--- config.mk ---
export PLATFORM = asap7
export DESIGN_NAME = rtc_timer_flat
export DESIGN_NICKNAME = d
export VERILOG_FILES = /design/src/rtl/rtc_timer_if.sv /design/src/rtl/rtc_timer.sv /design/src/flat_wrapper.sv
export SDC_FILE = /design/constraint.sdc
export NUM_CORES = 1
export LEC_CHECK = 0
export BUFFER_PORTS_ARGS = -buffer_cell BUFx2_ASAP7_75t_R
export CAP_MARGIN = 20
export CORE_MARGIN = 1
export CORE_UTILIZATION = 60
export CORNER = TC
export CTS_BUF_LIST = BUFx4_ASAP7_75t_R BUFx8_ASAP7_75t_R BUFx16f_ASAP7_75t_R
export CTS_CLUSTER_SIZE = 10
export DETAILED_ROUTE_END_ITERATION = 16
export PLACE_DENSITY_LB_ADDON = 0.15
export SYNTH_ARGS = -nofsm -noshare
export SYNTH_HDL_FRONTEND = slang
export SYNTH_SLANG_ARGS = --single-unit
--- constraint.sdc ---
# times in ps, capacitances in fF
create_clock -name clock -period 635 [get_ports clock]
set_input_delay 95.25 -clock clock [delete_from_list [all_inputs] [get_ports clock]]
set_output_delay 95.25 -clock clock [all_outputs]
set_load 0.5 [all_outputs]
--- src/rtl/rtc_timer_if.sv ---
// rtc_timer_if: command strobes, tick and status lines between IOT decode and the interval timer
interface rtc_timer_if #(parameter int WIDTH = 12);
    logic             tick;
    logic [WIDTH-1:0] data_in;
    logic             load;
    logic             start;
    logic             stop;
    logic             repeat_in;
    logic             clr_flag;
    logic             ie_wr;
    logic             ie_in;
    logic [WIDTH-1:0] count;
    logic             running;
    logic             flag;
    logic             irq;
    logic             overrun;
    modport master (
        output tick, data_in, load, start, stop, repeat_in, clr_flag, ie_wr, ie_in,
        input  count, running, flag, irq, overrun
    );
    modport slave (
        input  tick, data_in, load, start, stop, repeat_in, clr_flag, ie_wr, ie_in,
        output count, running, flag, irq, overrun
    );
endinterface

--- src/rtl/rtc_timer.sv ---
// rtc_timer: programmable tick-interval timer with sticky flag, interrupt gating and one-shot/repeat modes
// Define RTC_OVERRUN_EN to build the overrun register; otherwise overrun is tied to 0.
module rtc_timer #(parameter int WIDTH = 12) (
    input logic       clock,
    input logic       reset,
    rtc_timer_if.slave bus
);
    typedef enum logic {IDLE, RUN} state_t;
    state_t           state, state_n;
    logic [WIDTH-1:0] preset, count, count_n;
    logic             mode, ie, flag;
    logic             term, idle_load;
    assign term      = state == RUN && bus.tick && !bus.start && !bus.stop && count == WIDTH'(1);
    assign idle_load = bus.load && state == IDLE && !bus.start;
    // Next state and next count: stop beats start, start beats counting, ticks only count in RUN
    always_comb begin
        state_n = state;
        count_n = count;
        if (bus.stop)
            state_n = IDLE;
        else if (bus.start)
            state_n = RUN;
        else if (term && !mode)
            state_n = IDLE;
        if (idle_load)
            count_n = bus.data_in;
        else if (bus.stop)
            count_n = count;
        else if (bus.start)
            count_n = bus.load ? bus.data_in : preset;
        else if (state == RUN && bus.tick)
            count_n = term ? (mode ? preset : '0) : count - WIDTH'(1);
    end
    // State register
    always_ff @(posedge clock)
        state <= reset ? IDLE : state_n;
    // Preset, counter, mode, interrupt enable and the sticky flag (clear applied before a new terminal count)
    always_ff @(posedge clock) begin
        if (reset) begin
            preset <= '0;
            count  <= '0;
            mode   <= 1'b0;
            ie     <= 1'b0;
            flag   <= 1'b0;
        end else begin
            if (bus.load)
                preset <= bus.data_in;
            if (bus.start && !bus.stop)
                mode <= bus.repeat_in;
            if (bus.ie_wr)
                ie <= bus.ie_in;
            count <= count_n;
            flag  <= term | (flag & ~bus.clr_flag);
        end
    end
`ifdef RTC_OVERRUN_EN
    logic overrun;
    // Overrun: a terminal count that finds the flag still set after any same-cycle clear
    always_ff @(posedge clock)
        overrun <= reset ? 1'b0 : ~bus.clr_flag & (overrun | (term & flag));
    assign bus.overrun = overrun;
`else
    assign bus.overrun = 1'b0;
`endif
    assign bus.count   = count;
    assign bus.running = state == RUN;
    assign bus.flag    = flag;
    assign bus.irq     = flag & ie;
endmodule
--- src/flat_wrapper.sv ---
// flat-port wrapper written by rule: the top's interface ports become plain ports
module rtc_timer_flat 
#(parameter int WIDTH = 12)
  (clock, reset, bus_tick, bus_data_in, bus_load, bus_start, bus_stop, bus_repeat_in, bus_clr_flag, bus_ie_wr, bus_ie_in, bus_count, bus_running, bus_flag, bus_irq, bus_overrun);
  rtc_timer_if #(.WIDTH(WIDTH)) bus_i ();
  input logic clock;
  input logic reset;
  input wire logic [$bits(bus_i.tick)-1:0] bus_tick;
  input wire logic [$bits(bus_i.data_in)-1:0] bus_data_in;
  input wire logic [$bits(bus_i.load)-1:0] bus_load;
  input wire logic [$bits(bus_i.start)-1:0] bus_start;
  input wire logic [$bits(bus_i.stop)-1:0] bus_stop;
  input wire logic [$bits(bus_i.repeat_in)-1:0] bus_repeat_in;
  input wire logic [$bits(bus_i.clr_flag)-1:0] bus_clr_flag;
  input wire logic [$bits(bus_i.ie_wr)-1:0] bus_ie_wr;
  input wire logic [$bits(bus_i.ie_in)-1:0] bus_ie_in;
  output wire logic [$bits(bus_i.count)-1:0] bus_count;
  output wire logic [$bits(bus_i.running)-1:0] bus_running;
  output wire logic [$bits(bus_i.flag)-1:0] bus_flag;
  output wire logic [$bits(bus_i.irq)-1:0] bus_irq;
  output wire logic [$bits(bus_i.overrun)-1:0] bus_overrun;
  assign bus_i.tick = bus_tick;
  assign bus_i.data_in = bus_data_in;
  assign bus_i.load = bus_load;
  assign bus_i.start = bus_start;
  assign bus_i.stop = bus_stop;
  assign bus_i.repeat_in = bus_repeat_in;
  assign bus_i.clr_flag = bus_clr_flag;
  assign bus_i.ie_wr = bus_ie_wr;
  assign bus_i.ie_in = bus_ie_in;
  assign bus_count = bus_i.count;
  assign bus_running = bus_i.running;
  assign bus_flag = bus_i.flag;
  assign bus_irq = bus_i.irq;
  assign bus_overrun = bus_i.overrun;
  rtc_timer #(.WIDTH(WIDTH)) u_core (.clock(clock), .reset(reset), .bus(bus_i));
endmodule
# After elaboration in Yosys (flattened, before gate mapping)
# Cells that the tools add are included.
# totals
regBits,28
input_bits,22
output_inout_bits,16
elab_cells,38
# classes
addsub,1
n_eq_ne,2
muxes,9
bitwise_logic,5
n_reduce_logical,15
# op_table
cell,n
$mux 12,7
$eq 12x1->1 const B,1
$sub 12x1->12 const B,1
$logic_and 1x1->1,8
$logic_not 1->1,3
$reduce_bool 3->1,1
$and 1x1->1,2
$mux 1,2
$ne 2x1->1 const B,1
$not 1->1,2
$reduce_and 2->1,1
$reduce_bool 2->1,1
$reduce_or 2->1,1
$or 1x1->1,1

# Logic depth before layout (Yosys ltp)
# Gate-level depths: netlist of the first run.
# depth
ltp_word,9
ltp_mapped,7
mapped_depth_nobuf,5

# Least setup slack after synthesis of the first run
# No wires, ideal clock.
# synth_timing
path_type,input to register
from,in bus_stop
to,reg u_core.count[3] (netlist: u_core.bus.count[3])
setup_ps,20.6
arrival_time_ps,289.3
required_ps,614.4
path_slack_ps,325.0
path_stages,6
n_path_buf,2
path_cell_list,BUFx3 OR5x1 OR4x1 BUFx6f OA211x2 OAI22x1
# synth_via
elab_chain_len,8
word_cells_on_any_way,10
cone_classes,1 x eq/ne; 5 x mux; 4 x reduce/logical
# synth_lines
element,line,rtl
start: declaration,flat_wrapper.sv:12,input wire logic [$bits(bus_i.stop)-1:0] bus_stop;
$logic_not 1->1,rtc_timer.sv:13,assign term = state == RUN && bus.tick && !bus.start && !bus.stop && count == WIDTH'(1);
$logic_and 1x1->1 (2 in series),rtc_timer.sv:13,
$mux 12,rtc_timer.sv:32,count_n = term ? (mode ? preset : '0) : count - WIDTH'(1);
$mux 12,rtc_timer.sv:31,else if (state == RUN && bus.tick)
$mux 12,rtc_timer.sv:29,else if (bus.start)
$mux 12,rtc_timer.sv:27,else if (bus.stop)
$mux 12,rtc_timer.sv:25,if (idle_load)
end signal: assignment,rtc_timer.sv:52,count <= count_n;
end: declaration,rtc_timer.sv:10,"logic [WIDTH-1:0] preset, count, count_n;"
# Several ways; a longest one is shown, not always the timed one. The select of a mux whose other input is x is not followed.
# A chain may end at the register's enable or synchronous reset.

# Final worst setup path of the first run
# layout_timing
from,reg u_core.state (netlist: u_core.bus.running)
to,reg u_core.count[3] (netlist: u_core.bus.count[3])
# layout_via
elab_chain_len,9
word_cells_on_any_way,15
cone_classes,1 x eq/ne; 5 x mux; 1 x bitwise; 8 x reduce/logical
# layout_lines
element,line,rtl
start: declaration,rtc_timer.sv:9,"state_t state, state_n;"
start signal: assignment,rtc_timer.sv:36,state <= reset ? IDLE : state_n;
$logic_and 1x1->1,"rtc_timer.sv:13, rtc_timer.sv:31",
$logic_and 1x1->1 (3 in series),rtc_timer.sv:13,
$mux 12,rtc_timer.sv:32,
$mux 12,rtc_timer.sv:31,
$mux 12,rtc_timer.sv:29,
$mux 12,rtc_timer.sv:27,
$mux 12,rtc_timer.sv:25,
# Several ways; a longest one is shown, not always the timed one. The select of a mux whose other input is x is not followed.

==> results by group, run 1 <==
Clock tree
  • Buffer depth of the longest clock path: 2
  • Hold_buf cts: 0
  • TritonCTS Sinks: 28
  • H-Tree Depth: 1
  • CTS tree: done
  • Clk pin slew, worst setup/hold paths: 28 ps
  • CTS root buffer: BUFx4
  • Clock latency at the later pin of the worst-skew pair: 54 ps
  • PostCTS Resize Cnt: 0
  • Setup Fix Bufs, Post-CTS: 0
  • CTS Buf Count: 3

Setup path
  • Setup crit start kind: register
  • Critical path capture point type: register
  • Critical path class: register to register
  • CP required: 676 ps
  • CP arrival: 352 ps
  • CP max FO: 14

Floorplan
  • Die ar.: 72.4 µm²
  • Io pins: 38
  • Chip Width: 8.51 µm
  • Starting Density: 0.631
  • Die H: 8.51 µm
  • Std cell rows: 23
  • Core outline area: 40.2 µm²

Synthesis
  • Area leader, netlist: DFFHQNx1
  • Register area share after synthesis: 0.321
  • Synthesized area: 25.4 µm²
  • Syn Inst Count: 210
  • Average size of a mapped cell: 0.121 µm²
  • Post-synth top area share: 0.321
  • Top post-synthesis cells by area: DFFHQNx1 (32%), NAND2x1 (8.3%), OA21x2 (7.6%)
  • Mapped Nets: 232
  • Yosys cell types: 29
  • Warnings, synthesis: 1
  • Synthesized flop and latch total: 28

Placement
  • Post-Place Cells: 279
  • Routability congestion estimate: 0.501
  • Hpwl dp: 376 µm
  • Port bufs: 36

Global routing
  • Largest net degree at the start of global routing: 35
  • Vias in the first global route: 1792
  • Grt total ovfl: 0
  • First-pass GRT wire length: 767 µm
  • All-Layer GR Usage: 0.0849

Power and ir drop
  • P_leak: 22.1 nW
  • Worst vdd ir: 1.78 mV
  • Power density cells: 4430 mW/mm²

Drt
  • Final wirelength: 477 µm
  • DRT antenna net count: 0
  • Drt initial violations: 32
  • Drt drc: 0
  • Vias: 1927
  • Detailed Routing Iterations Pass 1: 4
  • Routed len/inst: 1.69 µm
  • Post-DR vias/cell: 6.83

Finish
  • Area growth syn-to-layout: 12.5%
  • Post-layout nets: 260
  • N_diodes: 0
  • Non-filler cells, final: 282
  • Share of layout cells above drive strength 1: 0.360
  • Filler cell count: 240

Timing
  • Worst slew pin tran: 128 ps
  • Setup tns final: 0 ps
  • Max Freq: 3.21 GHz
  • Ratio of final minimum period to clock period: 0.490
  • Slew Limit Fails: 0
  • RSZ-0062 raised after global routing: false
  • Hold slack: 57.4 ps
  • Rel. slew slack: 0.599
  • Final hold violation count: 0
  • Period minus WS final: 311 ps
  • Final Skew: 2.88 ps
  • Final setup vio count: 0

Status
  • Outcome: complete, no violations

Min path
  • HP Class: register to register

Job
  • Maxcap violations: 0
==> layout make-up <==
cell class,count,area [µm²],area share
Timing Repair Buffer,36,2.62,0.0919
Multi-Input combinational cell,140,14.8,0.519
Clock buffer,3,0.306,0.0107
Tap cell,46,1.34,0.0470
Tie cell,1,0.0437,0.00153
Sequential cell,28,8.16,0.286
Inverter,28,1.25,0.0439
==> stage by stage <==
step | utilization | instance area [µm²] | power [mW] | setup WS, ps
floorplan | - | 25.4 | 0.0976 | 325
CTS | 0.710 | 28.6 | 0.127 | 327
detailed placement | 0.702 | 28.3 | 0.105 | 275
global route | 0.710 | 28.6 | 0.130 | 316
global placement | 0.702 | 28.3 | 0.105 | 277
finish | 0.710 | 28.6 | 0.126 | 324
==> report_power, final <==
part | total (mW) | switching (mW) | internal, mW
Combinational | 0.0412 | 0.0188 | 0.0224
Sequential | 0.0616 | 0.00499 | 0.0566
Clock | 0.0236 | 0.0149 | 0.00871
==> critical path: stages (launching register included) <==
cell      delay (ps)
DFFHQNx1          93
OR5x1             63
OR4x1             74
OA211x2           51
OAI22x1           15
==> path summary, 6_finish.rpt <==
| path | start | to | slack, ps | depth (start not counted) |
|---|---|---|---|---|
| max | u_core.bus.running | u_core.bus.count[3] | 324 | 4 |
| min | u_core.bus.count[11] | u_core.bus.count[11] | 57 | 1 |
| max reg2reg | u_core.bus.running | u_core.bus.count[3] | 324 | 4 |
| min reg2reg | u_core.bus.count[11] | u_core.bus.count[11] | 57 | 1 |
==> Yosys cell counts <==
library cell,n
INVx2,2
NOR2x1,15
OR3x1,10
AND4x1,3
OR2x2,2
AOI21x1,1
AO21x1,4
XNOR2x2,7
OR4x1,2
DFFHQNx1,28
NAND2x2,1
BUFx2,10
AND5x1,1
INVx1,26
AO32x1,11
OA21x2,19
OA211x2,11
OAI21x1,4
NOR3x1,1
AOI211x1,2
XOR2x2,1
BUFx3,1
OAI22x1,8
TIELOx1,1
AND2x2,3
BUFx6f,2
OR5x1,2
NAND2x1,24
AND3x1,8
==> registers in the layout, summed over array words and instances, names as in the netlist <==
| signal | count |
|---|---|
| u_core.bus.running | 1 |
| u_core.bus.count | 12 |
| u_core.mode | 1 |
| u_core.preset | 12 |
| u_core.ie | 1 |
| u_core.bus.flag | 1 |
==> cells by family (layout without fill, tap and decap cells) <==
family,after synthesis,in the layout,share of synthesized area
flops,28,28,0.321
xor+xnor,8,8,0.0505
buf+inv,41,67,0.0930
simple gates,72,72,0.259
other cells,1,1,0.00172
compound gates,60,60,0.274
==> per-layer routing <==
| metal | GRT usage | up-vias | wire length [µm] |
|---|---|---|---|
| M1 | - | 780 | - |
| M6 | 0 | 0 | 0 |
| M7 | 0 | - | 0 |
| M2 | 0.208 | 1011 | 184 |
| M5 | 0.0250 | 0 | 19 |
| M4 | 0.0262 | 27 | 56 |
| M3 | 0.156 | 109 | 216 |
==> cells in the final DEF, fill, tap and decap left out, drive strengths merged <==
cell	Yosys	final
AOI211	2	2
OA21	19	19
OR3	10	10
XOR2	1	1
OR4	2	2
OAI22	8	8
OR5	2	2
NOR2	15	15
AND2	3	3
NAND2	25	25
AOI21	1	1
AO32	11	11
TIELO	1	1
AO21	4	4
OR2	2	2
BUF	13	39
XNOR2	7	7
AND4	3	3
NOR3	1	1
OA211	11	11
OAI21	4	4
AND5	1	1
DFFHQN	28	28
INV	28	28
AND3	8	8
Power figures use the tool's default switching activity.
==> inputs of run 2 (changes only) <==
--- a/config.mk
+++ b/config.mk
@@ -5,10 +5,11 @@
 export SDC_FILE = /design/constraint.sdc
 export NUM_CORES = 1
 export LEC_CHECK = 0
+export ABC_AREA = 1
 export BUFFER_PORTS_ARGS = -buffer_cell BUFx2_ASAP7_75t_R
 export CAP_MARGIN = 20
 export CORE_MARGIN = 1
-export CORE_UTILIZATION = 60
+export CORE_UTILIZATION = 52
 export CORNER = TC
 export CTS_BUF_LIST = BUFx4_ASAP7_75t_R BUFx8_ASAP7_75t_R BUFx16f_ASAP7_75t_R
 export CTS_CLUSTER_SIZE = 10
==> constraint.sdc (replaced) <==
# times in ps, capacitances in fF
create_clock -name clock -period 280 [get_ports clock]
set_input_delay 42 -clock clock [delete_from_list [all_inputs] [get_ports clock]]
set_output_delay 42 -clock clock [all_outputs]
set_load 0.5 [all_outputs]
==> run 2 against run 1 <==
Sequential power rose by 120%. Non-clock buffer count rose by 8. Combinational power rose to 2.8 times the previous value. Final cell count rose by 22%. Area after synthesis rose by 17%. Synthesized cell count rose by 21%. Clock skew rose by 0.15 ps. Via count rose by 8.8%. Cell area rose by 18%. Worst hold slack got worse by 50 ps. Global-route usage fell by 0.91 points. Critical path type unchanged. Critical endpoint is now u_core.bus.count[7]. Highest routed layer unchanged.
==> results by group, run 2 <==
Timing
  • Ratio of final minimum period to clock period: 0.934
  • Worst slew pin tran: 63.5 ps
  • Hold slack: 7.22 ps
  • Final setup vio count: 0
  • Period minus WS final: 262 ps
  • Final Skew: 3.03 ps
  • Slew Limit Fails: 0
  • Setup ws final: 18.5 ps
  • Max Freq: 3.82 GHz
  • RSZ-0062 raised after global routing: false
  • Setup tns final: 0 ps
  • Final hold violation count: 0
  • Rel. slew slack: 0.801

Clock tree
  • Hold_buf cts: 0
  • H-Tree Depth: 1
  • Clock latency at the later pin of the worst-skew pair: 55 ps
  • CTS tree: done
  • TritonCTS Sinks: 28
  • Buffer depth of the longest clock path: 2
  • PostCTS Resize Cnt: 0
  • Clk pin slew, worst setup/hold paths: 29 ps
  • CTS Buf Count: 3
  • Setup Fix Bufs, Post-CTS: 0
  • CTS root buffer: BUFx4

Finish
  • Post-layout nets: 313
  • N_diodes: 0
  • Area growth syn-to-layout: 13.3%
  • Top Registers: u_core.bus.count (12), u_core.preset (12)
  • Final core occ: 0.616
  • Most common cell after layout, fill and taps aside: NAND2x1
  • Reg area: 8.16 µm²
  • Most frequent cells in the layout: NAND2x1 (41), NOR2x1 (40), BUFx2 (36), DFFHQNx1 (28), INVx1 (26)
  • Area of the multi-input gates: 18.7 µm²
  • Share of layout cells above drive strength 1: 0.270
  • Filler cell count: 313

Synthesis
  • Top post-synthesis cells by area: DFFHQNx1 (27%), NAND2x1 (12%), NOR2x1 (12%)
  • Synth Flop Type: DFFHQNx1
  • Share of async-settable or async-resettable flops after synthesis: 0
  • Register area share after synthesis: 0.275
  • Most common cell in the netlist: NAND2x1
  • Post-synth top cells: NAND2x1 (41), NOR2x1 (40), DFFHQNx1 (28), INVx1 (26), AOI21x1 (19)
  • Warnings, synthesis: 1
  • Syn Inst Count: 254
  • Average size of a mapped cell: 0.117 µm²
  • Post-synth top area share: 0.275
  • Area leader, netlist: DFFHQNx1
  • Yosys cell types: 26
  • Mapped Nets: 276
  • Synthesized flop and latch total: 28
  • Synthesized area: 29.7 µm²

Floorplan
  • Io pins: 38
  • Die ar.: 91.4 µm²
  • Chip Width: 9.56 µm
  • Starting Density: 0.544
  • Core outline area: 54.7 µm²
  • Std cell rows: 27
  • Die H: 9.56 µm

Drt
  • DR WL M4: 35 µm
  • WL M2: 226 µm
  • Final wirelength: 513 µm
  • Vias: 2096
  • Drt drc: 0
  • DRT antenna net count: 0
  • Routed len/inst: 1.50 µm
  • M3 Routed Length: 230 µm
  • Drt initial violations: 30
  • Detailed Routing Iterations Pass 1: 4
  • Post-DR vias/cell: 6.11

Setup path
  • Setup crit start kind: register
  • CP arrival: 304 ps
  • Critical path capture point type: register
  • Critical path class: register to register
  • CP required: 323 ps
  • CP max FO: 6

Power and ir drop
  • Combinational Power Share: 0.375
  • Clock power share: 0.179
  • Net switching fraction of the power: 0.372
  • P_sw: 0.115 mW
  • Sequential share of power: 0.446
  • Worst vdd ir: 2.11 mV
  • Pwr Total: 0.310 mW
  • Power density cells: 9190 mW/mm²
  • Pint: 0.194 mW
  • P_leak: 25.0 nW

Placement
  • Routability congestion estimate: 0.532
  • Hpwl dp: 411 µm
  • Port bufs: 36
  • Worst slack, placed: 18.3 ps

Job
  • Maxcap violations: 0

Global routing
  • Vias in the first global route: 2031
  • First-pass GRT wire length: 868 µm
  • All-Layer GR Usage: 0.0758
  • Grt total ovfl: 0
  • Largest net degree at the start of global routing: 17

Status
  • Outcome: complete, no violations

Min path
  • HP Class: input pin to register
-- run 2: cell types whose count changed after synthesis, sizes merged, moves of 10 or more --
cell,change
NOR2,+28
OAI21,+13
OA21,-18
AND2,+14
NAND2,+17
AO32,-11
AO21,+10
AOI21,+18
-- run 2: path summary, 6_finish.rpt --
path / start / to / slack (ps) / depth (start not counted)
worst min register to register: u_core.preset[10] / u_core.bus.count[10] / 71 / 3
worst min-delay path: bus_stop / u_core.bus.running / 7 / 3
worst max register to register: u_core.bus.count[1] / u_core.bus.count[7] / 18 / 9
worst max-delay path: u_core.bus.count[1] / u_core.bus.count[7] / 18 / 9
-- run 2: final cells by class --
type | count | area share
multi-input cells | 181 | 0.556
inverters | 32 | 0.0459
tie cells | 1 | 0.00130
flip-flops and latches | 28 | 0.242
clock buffers | 3 | 0.00909
well taps | 54 | 0.0467
repair buffers | 44 | 0.0987
-- run 2: per-layer routing --
metal  global-route usage  up-vias  share of wire
M4                 0.0234       24          0.068
M6                      0        0              0
M5                 0.0269        0          0.041
M3                  0.140       76           0.45
M1                      -      877              -
M2                  0.179     1119           0.44
M7                      0        -              0
-- run 2: worst max-delay path, stage by stage (launching register included) --
cell	delay, ps
DFFHQNx1	69
NAND2x1	37
NOR2x2	30
NAND2x1	31
INVx1	15
AOI21x1	15
NOR2x1	15
OAI21x1	10
NAND2x1	12
AOI21x1	12
-- run 2: power groups by stage --
stage | sequential [mW] | combinational [mW] | clock [mW]
after floorplan | 0.142 | 0.100 | 0
after global placement | 0.143 | 0.116 | 0
after detailed placement | 0.143 | 0.117 | 0
after CTS | 0.138 | 0.117 | 0.0564
after global routing | 0.139 | 0.123 | 0.0599
final | 0.138 | 0.116 | 0.0553
-- run 2: through the flow --
stage	instances	area, µm²
after floorplan	254	29.7
after global placement	340	33.4
after detailed placement	340	33.4
after CTS	343	33.7
after global routing	343	33.7
final	343	33.7
-- run 2: cell families after synthesis --
kind of cell,count (synthesis),share of synthesized area
xor gates and xnor gates,1,0.00539
other,1,0.00147
buffers and inverters,44,0.0941
and+or+nand+nor,116,0.366
AOI/OAI and AO/OA,64,0.258
DFF,28,0.275
==> inputs of run 3 (changes only) <==
--- a/config.mk
+++ b/config.mk
@@ -9,11 +9,12 @@
 export BUFFER_PORTS_ARGS = -buffer_cell BUFx2_ASAP7_75t_R
 export CAP_MARGIN = 20
 export CORE_MARGIN = 1
-export CORE_UTILIZATION = 52
+export CORE_UTILIZATION = 45
 export CORNER = TC
 export CTS_BUF_LIST = BUFx4_ASAP7_75t_R BUFx8_ASAP7_75t_R BUFx16f_ASAP7_75t_R
 export CTS_CLUSTER_SIZE = 10
 export DETAILED_ROUTE_END_ITERATION = 16
+export MAX_ROUTING_LAYER = M5
 export PLACE_DENSITY_LB_ADDON = 0.15
 export SYNTH_ARGS = -nofsm -noshare
 export SYNTH_HDL_FRONTEND = slang
==> constraint.sdc (replaced) <==
# times in ps, capacitances in fF
create_clock -name clock -period 280 [get_ports clock]
set_input_delay 28 -clock clock [delete_from_list [all_inputs] [get_ports clock]]
set_output_delay 28 -clock clock [all_outputs]
set_load 0.5 [all_outputs]
==> run 3 against run 2 <==
Fmax shrank 0.37%. Clock skew up 0.93 ps. Sequential power is essentially flat. Via count fell by 0.19%. Largest cell class unchanged. Global-route usage increased by 1.6 points.
==> results by group, run 3 (same netlist as run 2, synthesis figures left out) <==
Placement
  • Routability congestion estimate: 0.570
  • Hpwl dp: 432 µm
  • Post-Place Cells: 343
  • Port bufs: 36

Timing
  • Rel. slew slack: 0.813
  • RSZ-0062 raised after global routing: false
  • Slew Limit Fails: 0
  • Final hold violation count: 0
  • Max Freq: 3.81 GHz
  • Worst slew pin tran: 59.8 ps
  • Final setup vio count: 0
  • Period minus WS final: 262 ps
  • Hold slack: 3.81 ps
  • Setup tns final: 0 ps
  • Final Skew: 3.96 ps
  • Ratio of final minimum period to clock period: 0.937

Job
  • Maxcap violations: 0

Setup path
  • R2r endpoint: u_core.bus.count[7]
  • CP arrival: 306 ps
  • Setup crit start kind: register
  • Worst R2R Setup Slack: 18 ps
  • Cells along the critical path: NAND2x1 -> NOR2x2 -> NAND2x1 -> INVx1 -> AOI21x1 -> NOR2x1 -> OAI21x1 -> NAND2x1 -> AOI21x1
  • CP required: 323 ps
  • CP max FO: 6
  • Worst R2R Path Depth: 9
  • Cell mode on critical path: NAND2x1
  • Max stage delay on crit path: 69 ps
  • WP buf/inv: 1
  • Critical path class: register to register
  • Critical path capture point type: register
  • Cell family with most CP delay: simple AND/OR/NAND/NOR gates
  • Reg-to-reg startpoint: u_core.bus.count[1]
  • Slowest-stage cell, CP: DFFHQNx1

Global routing
  • All-Layer GR Usage: 0.0915
  • Vias in the first global route: 2091
  • First-pass GRT wire length: 919 µm
  • Largest net degree at the start of global routing: 17
  • Grt total ovfl: 0

Finish
  • Area growth syn-to-layout: 15.1%
  • Filler cell count: 391
  • N_diodes: 0
  • Top Registers: u_core.bus.count (12), u_core.preset (12)
  • Most frequent cells in the layout: BUFx2 (42), NAND2x1 (41), NOR2x1 (40), DFFHQNx1 (28), INVx1 (26)
  • Reg area: 8.16 µm²
  • Final core occ: 0.540
  • Most common cell after layout, fill and taps aside: BUFx2
  • Post-layout nets: 318
  • Share of layout cells above drive strength 1: 0.285
  • Non-filler cells, final: 353
  • Area of the multi-input gates: 18.7 µm²

Clock tree
  • TritonCTS Sinks: 28
  • CTS tree: done
  • CTS Buf Count: 3
  • H-Tree Depth: 1
  • Clk pin slew, worst setup/hold paths: 32 ps
  • PostCTS Resize Cnt: 0
  • Clock latency at the later pin of the worst-skew pair: 57 ps
  • Buffer depth of the longest clock path: 2
  • Setup Fix Bufs, Post-CTS: 0
  • CTS root buffer: BUFx4

Power and ir drop
  • P_sw: 0.120 mW
  • Net switching fraction of the power: 0.380
  • Worst vdd ir: 2.55 mV
  • Clock power share: 0.191
  • Pint: 0.197 mW
  • Sequential share of power: 0.436
  • Power density cells: 9260 mW/mm²
  • P_leak: 25.3 nW
  • Combinational Power Share: 0.373

Min path
  • Worst hold path cell count: 3
  • HP Class: input pin to register
  • Hold Path End: u_core.ie
  • Worst hold start: bus_ie_wr

Floorplan
  • Starting Density: 0.469
  • Io pins: 38
  • Die ar.: 103 µm²
  • Core outline area: 63.4 µm²
  • Std cell rows: 29
  • Chip Width: 10.1 µm
  • Die H: 10.1 µm

Drt
  • Vias: 2092
  • Detailed Routing Iterations Pass 1: 3
  • Drt initial violations: 10
  • Drt drc: 0
  • Routed len/inst: 1.59 µm
  • Post-DR vias/cell: 5.93
  • Final wirelength: 561 µm
  • DRT antenna net count: 0

Status
  • Outcome: complete, no violations
[run 3: timing repair]
item / in CTS / in global routing
endpoints found under the setup margin: 0 / 0
hold buffers: 6 / 0
hold endpoints to repair: 10 / 0
[run 3: cell type report]
type	instances	share of cell area
Clock buffer	3	0.00894
Clock inverter	1	0.00213
Inverter	32	0.0451
Multi-Input combinational cell	181	0.547
Sequential cell	28	0.239
Tap cell	58	0.0494
Tie cell	1	0.00128
Timing Repair Buffer	49	0.107
[run 3: worst max path at each step]
stage / start / to / slack [ps] / cells after the start
global route: u_core.bus.count[1] / u_core.bus.count[7] / 4 / 9
finish: u_core.bus.count[1] / u_core.bus.count[7] / 18 / 9
floorplan: u_core.bus.count[1] / u_core.bus.count[7] / 34 / 9
detailed placement: u_core.bus.count[1] / u_core.bus.count[7] / 20 / 9
global placement: u_core.bus.count[1] / u_core.bus.count[9] / 24 / 9
CTS: u_core.bus.count[1] / u_core.bus.count[7] / 17 / 9
[run 3: worst register-to-register path, delay by kind of cell (launching register included)]
family | cells | stage delay (ps)
flip-flops | 1 | 69
AND/OR/NAND/NOR | 5 | 128
AO/OA/AOI/OAI | 3 | 38
buffers and inverters | 1 | 15
[run 3: stage by stage]
step                setup slack (ps)  instance area (µm²)  total power [mW]
detailed placement              20.5                 33.4             0.260
finish                          17.5                 34.2             0.317
global placement                24.2                 33.4             0.260
CTS                             17.0                 34.2             0.319
floorplan                       34.1                 29.7             0.243
global route                    4.22                 34.2             0.328
[run 3: power by group through the flow]
stage | sequential (mW) | clock (mW) | combinational (mW)
final | 0.138 | 0.0606 | 0.118
after global placement | 0.143 | 0 | 0.117
after detailed placement | 0.143 | 0 | 0.117
after global routing | 0.139 | 0.0644 | 0.125
after CTS | 0.138 | 0.0618 | 0.119
after floorplan | 0.142 | 0 | 0.100
[run 3: per-layer routing]
| metal | vias to the layer above | GRT usage | routed length [µm] |
|---|---|---|---|
| M1 | 888 | - | - |
| M2 | 1094 | 0.172 | 248 |
| M3 | 86 | 0.130 | 245 |
| M4 | 24 | 0.0187 | 42 |
| M5 | 0 | 0.0224 | 25 |
| M6 | 0 | - | 0 |
| M7 | - | - | 0 |
